## src/rtl/ps2_pkg.sv

```systemverilog
// Shared PS/2 definitions: receiver FSM states, protocol prefix bytes, frame sizes and game make codes.
package ps2_pkg;

  typedef enum logic [2:0] {
    StIdle,
    StData,
    StParity,
    StStop,
    StDone
  } ps2_state_e;

  localparam logic [7:0] SC_BREAK = 8'hF0;
  localparam logic [7:0] SC_EXT   = 8'hE0;

  localparam int unsigned DATA_BITS  = 8;
  localparam int unsigned FRAME_BITS = 11;

  localparam logic [7:0] KEY_1 = 8'h16;
  localparam logic [7:0] KEY_2 = 8'h1E;
  localparam logic [7:0] KEY_3 = 8'h26;
  localparam logic [7:0] KEY_4 = 8'h25;
  localparam logic [7:0] KEY_Q = 8'h15;
  localparam logic [7:0] KEY_W = 8'h1D;
  localparam logic [7:0] KEY_E = 8'h24;
  localparam logic [7:0] KEY_R = 8'h2D;
  localparam logic [7:0] KEY_A = 8'h1C;
  localparam logic [7:0] KEY_S = 8'h1B;

  // Odd parity holds when data plus parity bit carry an odd number of ones.
  function automatic logic odd_parity_ok(input logic [7:0] data, input logic par);
    return ^{data, par};
  endfunction

endpackage

```

## src/rtl/ps2_sync.sv

```systemverilog
// Two-flop synchronizers for the raw PS/2 lines plus falling-edge detect on the clock line.
module ps2_sync (
  input  logic i_clk,
  input  logic i_rst_n,
  input  logic i_ps2_clk,
  input  logic i_ps2_dat,
  output logic o_clk_fall,
  output logic o_dat
);

  logic [1:0] r_clk_sync;
  logic [1:0] r_dat_sync;
  logic       r_clk_prev;

  // Idle PS/2 lines are high, so reset to 1 to avoid a false edge on release.
  always_ff @(posedge i_clk or negedge i_rst_n) begin
    if (!i_rst_n) begin
      r_clk_sync <= 2'b11;
      r_dat_sync <= 2'b11;
      r_clk_prev <= 1'b1;
    end else begin
      r_clk_sync <= {r_clk_sync[0], i_ps2_clk};
      r_dat_sync <= {r_dat_sync[0], i_ps2_dat};
      r_clk_prev <= r_clk_sync[1];
    end
  end

  assign o_clk_fall = r_clk_prev & ~r_clk_sync[1];
  assign o_dat      = r_dat_sync[1];

endmodule

```

## src/rtl/ps2_key_receiver.sv

```systemverilog
// PS/2 keyboard frame receiver with make/break/extended classification and frame timeout.
// Define PS2_PARITY_CHECK_EN to reject frames with bad odd parity.
module ps2_key_receiver
  import ps2_pkg::*;
#(
  parameter int unsigned TIMEOUT_CYCLES = 50000
) (
  input  logic       CLOCK_50,
  input  logic       resetn,
  input  logic       PS2_CLK,
  input  logic       PS2_DAT,
  output logic [7:0] ps2_key_data,
  output logic       ps2_key_pressed,
  output logic [7:0] last_data_received,
  output logic       key_extended,
  output logic       frame_err
);

  localparam int unsigned ToW = $clog2(TIMEOUT_CYCLES + 1);

  logic w_clk_fall;
  logic w_dat;

  ps2_sync u_sync (
    .i_clk      (CLOCK_50),
    .i_rst_n    (resetn),
    .i_ps2_clk  (PS2_CLK),
    .i_ps2_dat  (PS2_DAT),
    .o_clk_fall (w_clk_fall),
    .o_dat      (w_dat)
  );

  ps2_state_e       r_state,     w_state_d;
  logic [2:0]       r_bit_cnt,   w_bit_cnt_d;
  logic [7:0]       r_shift,     w_shift_d;
  logic             r_parity,    w_parity_d;
  logic [ToW-1:0]   r_timeout,   w_timeout_d;
  logic [ToW-1:0]   w_timeout_inc;
  logic             r_break,     w_break_d;
  logic             r_ext,       w_ext_d;
  logic [7:0]       r_key_data,  w_key_data_d;
  logic             r_key_ext,   w_key_ext_d;
  logic             r_pressed,   w_pressed_d;
  logic [7:0]       r_last_data, w_last_data_d;
  logic             r_ferr,      w_ferr_d;

  always_comb begin
    w_state_d     = r_state;
    w_bit_cnt_d   = r_bit_cnt;
    w_shift_d     = r_shift;
    w_parity_d    = r_parity;
    w_timeout_d   = '0;
    w_break_d     = r_break;
    w_ext_d       = r_ext;
    w_key_data_d  = r_key_data;
    w_key_ext_d   = r_key_ext;
    w_pressed_d   = 1'b0;
    w_ferr_d      = 1'b0;
    w_last_data_d = r_pressed ? r_key_data : r_last_data;
    w_timeout_inc = r_timeout + ToW'(1);

    unique case (r_state)
      StIdle: begin
        w_bit_cnt_d = '0;
        if (w_clk_fall && !w_dat) w_state_d = StData;
      end
      StData, StParity, StStop: begin
        if (w_clk_fall) begin
          if (r_state == StData) begin
            w_shift_d   = {w_dat, r_shift[7:1]};
            w_bit_cnt_d = r_bit_cnt + 3'd1;
            if (r_bit_cnt == 3'(DATA_BITS - 1)) w_state_d = StParity;
          end else if (r_state == StParity) begin
            w_parity_d = w_dat;
            w_state_d  = StStop;
          end else if (!w_dat) begin
            w_ferr_d  = 1'b1;
            w_state_d = StIdle;
`ifdef PS2_PARITY_CHECK_EN
          end else if (!odd_parity_ok(r_shift, r_parity)) begin
            w_ferr_d  = 1'b1;
            w_state_d = StIdle;
`endif
          end else begin
            w_state_d = StDone;
          end
        end else if (w_timeout_inc == ToW'(TIMEOUT_CYCLES)) begin
          // Stalled keyboard: drop the partial byte and any pending prefix.
          w_state_d = StIdle;
          w_ferr_d  = 1'b1;
          w_shift_d = '0;
          w_break_d = 1'b0;
          w_ext_d   = 1'b0;
        end else begin
          w_timeout_d = w_timeout_inc;
        end
      end
      StDone: begin
        w_state_d = StIdle;
        if (r_shift == SC_BREAK) begin
          w_break_d = 1'b1;
        end else if (r_shift == SC_EXT) begin
          w_ext_d = 1'b1;
        end else if (r_break) begin
          w_break_d = 1'b0;
          w_ext_d   = 1'b0;
        end else begin
          w_pressed_d  = 1'b1;
          w_key_data_d = r_shift;
          w_key_ext_d  = r_ext;
          w_ext_d      = 1'b0;
        end
      end
      default: w_state_d = StIdle;
    endcase
  end

  always_ff @(posedge CLOCK_50 or negedge resetn) begin
    if (!resetn) begin
      r_state     <= StIdle;
      r_bit_cnt   <= '0;
      r_shift     <= '0;
      r_parity    <= 1'b0;
      r_timeout   <= '0;
      r_break     <= 1'b0;
      r_ext       <= 1'b0;
      r_key_data  <= '0;
      r_key_ext   <= 1'b0;
      r_pressed   <= 1'b0;
      r_last_data <= '0;
      r_ferr      <= 1'b0;
    end else begin
      r_state     <= w_state_d;
      r_bit_cnt   <= w_bit_cnt_d;
      r_shift     <= w_shift_d;
      r_parity    <= w_parity_d;
      r_timeout   <= w_timeout_d;
      r_break     <= w_break_d;
      r_ext       <= w_ext_d;
      r_key_data  <= w_key_data_d;
      r_key_ext   <= w_key_ext_d;
      r_pressed   <= w_pressed_d;
      r_last_data <= w_last_data_d;
      r_ferr      <= w_ferr_d;
    end
  end

  assign ps2_key_data       = r_key_data;
  assign ps2_key_pressed    = r_pressed;
  assign last_data_received = r_last_data;
  assign key_extended       = r_key_ext;
  assign frame_err          = r_ferr;

endmodule

```

## config.mk

```make
export PLATFORM = asap7
export DESIGN_NAME = ps2_key_receiver
export DESIGN_NICKNAME = d
export VERILOG_FILES = /design/src/rtl/ps2_pkg.sv /design/src/rtl/ps2_sync.sv /design/src/rtl/ps2_key_receiver.sv
export SDC_FILE = /design/constraint.sdc
export NUM_CORES = 1
export LEC_CHECK = 0
export ABC_AREA = 1
export BUFFER_PORTS_ARGS = -buffer_cell BUFx2_ASAP7_75t_R
export CORE_MARGIN = 1.2
export CORE_UTILIZATION = 65
export CORNER = TC
export CTS_CLUSTER_DIAMETER = 8
export CTS_CLUSTER_SIZE = 30
export DETAILED_ROUTE_END_ITERATION = 6
export MAX_ROUTING_LAYER = M5
export PLACE_DENSITY = 0.87
export SETUP_SLACK_MARGIN = 10.0
export SLEW_MARGIN = 10
export SYNTH_ARGS = -nofsm -noshare
export SYNTH_HDL_FRONTEND = slang
export SYNTH_SLANG_ARGS = --single-unit
export TNS_END_PERCENT = 5
```

## constraint.sdc

```tcl
# times in ps, capacitances in fF
create_clock -name CLOCK_50 -period 600 [get_ports CLOCK_50]
set_clock_uncertainty 10 [all_clocks]
set_input_delay 30 -clock CLOCK_50 [delete_from_list [all_inputs] [get_ports CLOCK_50]]
set_output_delay 30 -clock CLOCK_50 [all_outputs]
set_load 5 [all_outputs]
```

==> reports/results.tsv, run 1 <==
metric	value	unit
status	finished clean	
sequential share of the synthesized area	49.19	%
Wirelength per Cell	1.569	um
post-route cell area	50.39	um2
Area growth syn-to-layout	16.76	%
TritonCTS clock tree	done	
Clock Latency Late Sink	61	ps
vias in the first global route	2586	
first-pass GRT wire length	1200	um
GR Overflow Total	0	
Yosys reg bits	56	
clock buffer depth	2	
I/O Buffers	22	
Synth cell types	28	
Max-slew headroom	50.67	%
commonest non-fill, non-tap cell in the layout	INVx1	
worst hold slack	17.04	ps
period utilisation layout	63.26	%
CORE AREA	63.42	um2
Slew Viols, Final	0	
Buf/Inv on CP	1	
clock sinks	56	
Gate Count Post-Synth	306	
Residual DRC	0	
largest net degree at the start of global routing	28	
Hold Vio Cnt, Final	0	
yosys warns	1	
FILL cells	319	
CP Cell Sequence	NOR2x2 > NAND2x2 > NOR2x2 > NAND2x2 > XOR2x1 > NOR2x1 > NAND3x1 > INVx2 > AOI21x1 > AND3x2	
drt initial violations	81	
Num CTS Buffers	5	
minimum clock period	379.6	ps
CP max FO	10	
WL final	720	um
share of cells above drive strength 1	19.95	%
CP max-delay cell	DFFASRHQNx1	
DR vias/cell	5.996	
Site Rows	29	
max incr delay on CP	81	ps
hpwl dp	548.6	um
synthesized area	43.16	um2
asr flop ratio synth	100.0	%
H-tree Lvls	2	
full die area	111.3	um2
Initial Utilization	68.05	%
ys flop type	DFFASRHQNx1	
endpoints failing setup	0	
Die X	10.55	um
nature of the critical path endpoint	register	
CP Data Required Time	635	ps
slew at the pin with the worst max-slew slack	157.8	ps
Hold Path Class	input port to async pin	
GRT Overall Usage	10.85	%
Mapped Avg Cell Area	0.1410	um2
Routed Antenna Nets	0	
Lkg Pwr	0.03337	uW
nets@finish	404	
post-route setup slack	220.5	ps
via count	2752	
antenna cell count	0	
Pwr Density	5181	nW/um2
Tot Pwr	261.0	uW
drt pass-1 iters	4	
maxcap violations	0	
Critical Path AT	414	ps
Setup TNS Final	0	ps
commonest non-fill, non-tap cells in the layout	INVx1, DFFASRHQNx1, TIEHIx1	
post-CTS sizing	0	
maximum VDD drop	0.001513	V
Top delay family on crit path	simple AND/OR/NAND/NOR gates	
Placement Cell Area	48.65	um2
Setup crit start kind	register	
IO Pins	23	
Placement Setup Slack	233.4	ps
FMAX	2.635	GHz
Clock transition at path regs	52	ps
RSZ-0062 raised after global routing	false	
critical path type	register to register	
CTS Root Cell	BUFx2	
die height	10.55	um
gpl congestion	0.6402	
-- worst reg2reg max path, delay by kind of cell, from the launching register on --
kind                      cells  stage delay, ps
DFF                           1              81
buffers and inverters         1              11
and+or+nand+nor               7             189
AOI/OAI and AO/OA             1              41
xor gates and xnor gates      1              32
-- path summary, 6_finish.rpt --
path                                         to  cells past startpoint  slack [ps]                 start
setup / recovery                  r_timeout[13]                     10         220          r_timeout[0]
hold / removal                u_sync.r_clk_prev                      5          17                resetn
setup reg to reg                  r_timeout[13]                     10         220          r_timeout[0]
hold reg to reg            u_sync.r_clk_sync[1]                      1          36  u_sync.r_clk_sync[0]
max in group asynchronous  u_sync.r_dat_sync[0]                      5         503                resetn
min in group CLOCK_50      u_sync.r_clk_sync[0]                      5          17               PS2_CLK
-- synth_stat cells, types with 3 or more instances --
master	instances	share of area, %
AND2x2	11	2.2
AND3x1	10	2.0
AND3x2	6	1.4
AO21x1	18	3.6
AOI21x1	11	3.0
BUFx2	4	0.68
DFFASRHQNx1	56	49
INVx1	59	6.0
NAND2x1	34	6.9
NAND2x2	3	1.0
NAND3x1	7	2.6
NOR2x1	41	8.3
NOR2x2	3	1.0
OA21x2	5	1.2
OAI21x1	17	4.6
OR3x1	3	0.61
-- power breakdown --
group	internal [uW]	switching [uW]
Sequential	95.3	16.0
Clock	18.0	37.0
Combinational	33.4	61.3
-- metal layers --
metal / global-route usage [%] / up-vias / wire length, um
M5: 1.619 / 0 / 14
M2: 19.12 / 1487 / 254
M6: - / 0 / 0
M3: 17.85 / 169 / 387
M4: 1.779 / 20 / 64
M1: - / 1076 / -
M7: - / - / 0
-- registers in the layout (all words and copies together) (netlist names) --
register	flops
frame_err	1
r_state	3
r_shift	8
ps2_key_pressed	1
last_data_received	8
r_bit_cnt	3
r_timeout	16
u_sync.r_clk_sync	2
r_break	1
u_sync.r_clk_prev	1
key_extended	1
u_sync.r_dat_sync	2
ps2_key_data	8
r_ext	1
-- logic make-up after synthesis --
| group | share of synthesized area, % |
|---|---|
| buf+inv | 6.791 |
| flops | 49.19 |
| compound gates | 13.28 |
| simple gates | 29.09 |
| xor+xnor | 1.554 |
| other cells | 0.1014 |
-- timing repair --
item,CTS,global route
setup endpoints to repair,0,0
hold endpoints to repair,32,0
setup buffers,0,0
hold buffers,13,0
-- metrics by stage --
stage / util, % / cells
global placement: 76.71 / 438
finish: 79.45 / 459
global route: 79.45 / 459
CTS: 79.45 / 459
detailed placement: 76.71 / 438
floorplan: - / 361
-- layout make-up --
class / instances / area, um2 / share of cell area [%]
well taps: 58 / 1.691 / 3.356
repair buffers: 36 / 2.639 / 5.237
flip-flops and latches: 56 / 21.23 / 42.13
inverters: 60 / 2.639 / 5.237
clock inverters: 2 / 0.2187 / 0.4340
multi-input cells: 185 / 18.95 / 37.62
tie cells: 56 / 2.449 / 4.861
clock buffers: 6 / 0.5686 / 1.128
Note: power is estimated with default switching activity, not from simulation.
==> run 2, diff against run 1 <==
CORE_UTILIZATION = 54   (was 65)
PLACE_DENSITY = 0.77   (was 0.87)
clock period = 330 ps   (was 600 ps; I/O delays follow)
==> run 2 against run 1 <==
Effect of this change:
- the flow now finishes with violations (negative setup slack)
- final cell count grew 8.7%
- critical path depth is the same
- non-clock buffer count grew 34
- utilization shrank 9.2 points
- register-to-register slack lost 240 ps
- sequential share of layout area shrank 2.6 points
- wire length grew 3.2%
- clock power grew 84%
- largest cell class unchanged
==> reports/results.tsv, run 2 (synthesis gave the netlist of run 1 again) <==
metric	value	unit
share of cells above drive strength 1	26.67	%
endpoints failing setup	24	
full die area	128.6	um2
Area growth syn-to-layout	24.53	%
CTS Root Cell	BUFx2	
via count	2937	
Initial Utilization	56.40	%
I/O Buffers	22	
Clk pwr share	20.3	%
crit path to	r_shift[6]	
drt initial violations	80	
minimum clock period	350.1	ps
maxcap violations	0	
Worst R2R Setup Slack	-20	ps
period utilisation layout	106.1	%
clock sinks	56	
Die X	11.34	um
M4 wire length	56	um
GRT Overall Usage	10.02	%
maximum VDD drop	0.003342	V
H-tree Lvls	2	
TritonCTS clock tree	done	
Max-slew headroom	54.48	%
most flop-heavy register	r_timeout	
Hold Vio Cnt, Final	0	
max reg flops	16	
critical path type	register to register	
Clock Latency Late Sink	62	ps
switching power	213.4	uW
Pwr Density	9230	nW/um2
worst r2r dst	r_shift[6]	
Setup Buffers After CTS	0	
wire length on M2	282	um
GR Overflow Total	0	
Lkg Pwr	0.04000	uW
CP max FO	8	
Pint	282.6	uW
Switching Share	43.02	%
Num CTS Buffers	5	
Setup crit start kind	register	
drt pass-1 iters	4	
Routed Antenna Nets	0	
IO Pins	23	
clock buffer depth	2	
nature of the critical path endpoint	register	
DR vias/cell	5.886	
Hold Path Class	input port to register	
Placement Setup Slack	-12.10	ps
critical path startpoint	r_timeout[3]	
largest net degree at the start of global routing	26	
commonest non-fill, non-tap cells in the layout	INVx1, DFFASRHQNx1, TIEHIx1	
placed cells	478	
CP Data Required Time	360	ps
Site Rows	32	
CORE AREA	76.52	um2
Tot Pwr	496.0	uW
Sequential Power Share	40.4	%
Final Instance Count excl. Fillers	499	
Wirelength per Cell	1.489	um
Critical Path AT	380	ps
nets@finish	438	
failing checks	negative setup slack	
Clock transition at path regs	53	ps
post-route setup slack	-20.09	ps
worst reg-to-reg path cell count	10	
status	complete, but fails checks	
slew at the pin with the worst max-slew slack	145.7	ps
first-pass GRT wire length	1270	um
antenna cell count	0	
FMAX	2.856	GHz
Slew Viols, Final	0	
commonest non-fill, non-tap cell in the layout	INVx1	
Residual DRC	0	
origin of the critical flop-to-flop path	r_timeout[3]	
hpwl dp	576	um
die height	11.34	um
vias in the first global route	2740	
combinational share of power	39.3	%
RSZ-0062 raised after global routing	true	
gpl congestion	0.6377	
WL final	743	um
M3 Routed Length	382	um
-- run 2: changes by cell type in the layout (fill, tap and decap cells not counted), sizes merged --
cell  previous run  this run
BUF             42        76
-- run 2: how the worst min path moves through the flow --
stage,from,to,slack [ps],cells after the start
after floorplan,resetn,u_sync.r_clk_prev,-20,0
after global placement,PS2_DAT,u_sync.r_dat_sync[0],12,1
after detailed placement,PS2_DAT,u_sync.r_dat_sync[0],12,1
after CTS,PS2_DAT,u_sync.r_dat_sync[0],2,5
after global routing,PS2_CLK,u_sync.r_clk_sync[0],1,5
final,PS2_CLK,u_sync.r_clk_sync[0],5,5
-- run 2: what timing repair did --
item,in CTS,in global routing
endpoints found under the hold margin,25,0
resized for setup,2,0
setup endpoints to repair,24,25
hold buffers,13,0
pin swaps,3,1
-- run 2: final cells by class --
class                      instances  area, um2
sequential                        56      21.23
tap                               64      1.866
clock inverter                     2     0.2187
timing repair buffer              70      5.672
clock buffer                       6     0.5686
multi-input combinational        185      19.09
inverter                          60      2.654
fill                             421      22.77
tie                               56      2.449
-- run 2: metal layers --
layer	share of wire [%]	GRT usage (%)
M7	0	-
M4	7.5	1.533
M6	0	-
M2	38	17.71
M5	3.0	1.885
M3	51	16.18
-- run 2: power groups by stage --
stage	Sequential (uW)	Combinational, uW	Clock (uW)
after global placement	205	189	0
final	200	195	101
after global routing	202	206	107
after CTS	200	196	102
after detailed placement	206	191	0
after floorplan	204	144	0
-- run 2: worst max-delay path: stages (launching register included) --
cell         delay, ps
DFFASRHQNx1         78
NOR2x1              23
NAND2x1             26
NOR2x2              22
AND2x4              25
XOR2x1              29
NAND2x2             16
NOR2x2              18
NAND3x2             23
AOI21x1             34
OAI21x1             20
-- run 2: per-stage QoR --
stage	setup TNS (ps)	cell area, um2	hold slack (ps)	utilization [%]
2_1_floorplan	-200.9	45.56	-20.17	-
3_3_place_gp	-92.39	51.86	11.99	67.78
3_5_place_dp	-180.9	51.86	11.98	67.78
6_report	-330.9	53.74	5.216	70.24
5_1_grt	-650.5	53.74	1.430	70.24
4_1_cts	-341.6	53.74	2.330	70.24
==> run 3, diff against run 2 <==
CELL_PAD_IN_SITES_DETAIL_PLACEMENT = 2   (was default)
CELL_PAD_IN_SITES_GLOBAL_PLACEMENT = 2   (was default)
CORE_UTILIZATION = 44   (was 54)
PLACE_DENSITY = default   (was 0.77)
PLACE_DENSITY_LB_ADDON = 0.1   (was default)
clock period = 430 ps   (was 330 ps; I/O delays follow)
==> run 3 against run 2 <==
Effect of this change:
- the flow now finishes without violations
- critical path depth unchanged
- final cell count down 5.6%
- worst setup slack better by 71 ps
- first-iteration DRC count down 59%
- fmax down 7.5%
- die area up 18%
- hold slack worse by 4.2 ps
- combinational power down 32%
- final area down 5.9%
- critical path type unchanged
- largest power group unchanged
==> reports/results.tsv, run 3 (synthesis gave the netlist of run 1 again) <==
metric	value	unit
full die area	151.4	um2
CP Data Required Time	465	ps
endpoints failing setup	0	
Site Rows	36	
DR vias/cell	5.713	
clock sinks	56	
Pwr Density	7131	nW/um2
nature of the critical path endpoint	register	
CP max FO	10	
largest net degree at the start of global routing	33	
RSZ-0062 raised after global routing	false	
Clk pwr share	20.0	%
CP Cell Sequence	NOR2x2 > NAND2x2 > NOR2x2 > NAND2x2 > XOR2x1 > NOR2x1 > NAND3x1 > INVx2 > AOI21x1 > AND3x2	
Pint	201.5	uW
vias in the first global route	2804	
die height	12.30	um
Sequential Power Share	43.2	%
GRT Overall Usage	9.200	%
Hold Path Class	input port to async pin	
critical path type	register to register	
TritonCTS clock tree	done	
commonest non-fill, non-tap cell in the layout	INVx1	
cts hold-fix bufs	11	
Lkg Pwr	0.03309	uW
Num CTS Buffers	5	
Setup Buffers After CTS	0	
CTS Root Cell	BUFx2	
most flop-heavy register	r_timeout	
Wirelength per Cell	1.745	um
max reg flops	16	
status	finished clean	
Max-slew headroom	49.52	%
FILL cells	688	
CP max-delay cell	DFFASRHQNx1	
nets@finish	402	
WL final	822	um
via count	2691	
combinational share of power	36.9	%
Slew Viols, Final	0	
Residual DRC	0	
Die X	12.30	um
Clock Latency Late Sink	61	ps
I/O Buffers	22	
maximum VDD drop	0.002020	V
first-pass GRT wire length	1390	um
switching power	159.1	uW
gpl congestion	0.6113	
FMAX	2.641	GHz
Setup crit start kind	register	
max incr delay on CP	81	ps
antenna cell count	0	
Setup TNS Final	0	ps
slew at the pin with the worst max-slew slack	161.5	ps
CORE AREA	95.53	um2
H-tree Lvls	2	
Initial Utilization	45.18	%
maxcap violations	0	
Critical Path AT	413	ps
Clock transition at path regs	51	ps
Routed Antenna Nets	0	
minimum clock period	378.6	ps
commonest non-fill, non-tap cells in the layout	INVx1, DFFASRHQNx1, TIEHIx1	
share of cells above drive strength 1	19.55	%
Tot Pwr	360.7	uW
Hold Vio Cnt, Final	0	
Area growth syn-to-layout	17.20	%
IO Pins	23	
Switching Share	44.12	%
GR Overflow Total	0	
drt initial violations	33	
period utilisation layout	88.05	%
drt pass-1 iters	2	
clock buffer depth	2	
post-CTS sizing	0	
hpwl dp	648.2	um
==> run 3: cell count changes in the layout (fill, tap and decap cells not counted), sizes merged <==
cell and delta:
BUF -36
==> run 3: worst paths after layout <==
check	endpoint	cells after the start	slack, ps	startpoint
worst min register to register	u_sync.r_clk_sync[1]	1	35	u_sync.r_clk_sync[0]
max in group asynchronous	u_sync.r_clk_prev	4	332	resetn
worst max register to register	r_timeout[1]	10	51	r_timeout[0]
worst min-delay path	r_timeout[9]	4	1	resetn
min in group CLOCK_50	u_sync.r_dat_sync[0]	5	11	PS2_DAT
worst max-delay path	r_timeout[1]	10	51	r_timeout[0]
==> run 3: layout make-up <==
cell class | instances | area [um2] | area share, %
timing repair buffer | 34 | 2.493 | 4.929
clock buffer | 6 | 0.5395 | 1.067
tie | 56 | 2.449 | 4.843
multi-input combinational | 185 | 18.95 | 37.47
clock inverter | 2 | 0.1750 | 0.3459
sequential | 56 | 21.23 | 41.97
tap | 72 | 2.100 | 4.151
inverter | 60 | 2.639 | 5.218
==> run 3: power by group through the flow <==
stage / Sequential, uW / Clock (uW) / Combinational (uW)
floorplan: 156 / 0 / 111
global placement: 159 / 0 / 129
detailed placement: 160 / 0 / 132
CTS: 156 / 73.7 / 134
global route: 158 / 78.3 / 141
finish: 156 / 72.0 / 133
==> run 3: worst max-delay path: cells and delay by family (launching register included) <==
kind,cells,cell delay (ps)
flops,1,81
xor+xnor,1,31
buf+inv,1,11
simple gates,7,188
compound gates,1,39
==> run 3: routing by layer <==
metal	part of all wire (%)	GRT usage [%]	wire length [um]
M2	41	15.69	337
M3	53	15.50	435
M4	3.2	1.404	26
M5	2.7	1.502	22
M6	0	-	0
M7	0	-	0
==> run 3: stage by stage <==
stage	area, um2	worst slack (ps)	std cells	utilization [%]	hold slack (ps)
after detailed placement	49.06	56.20	452	51.36	17.36
after floorplan	45.56	85.40	361	-	-15.17
after global placement	49.06	62.12	452	51.36	17.10
after CTS	50.58	49.78	471	52.95	5.067
after global routing	50.58	32.21	471	52.95	5.121
final	50.58	51.39	471	52.95	1.051
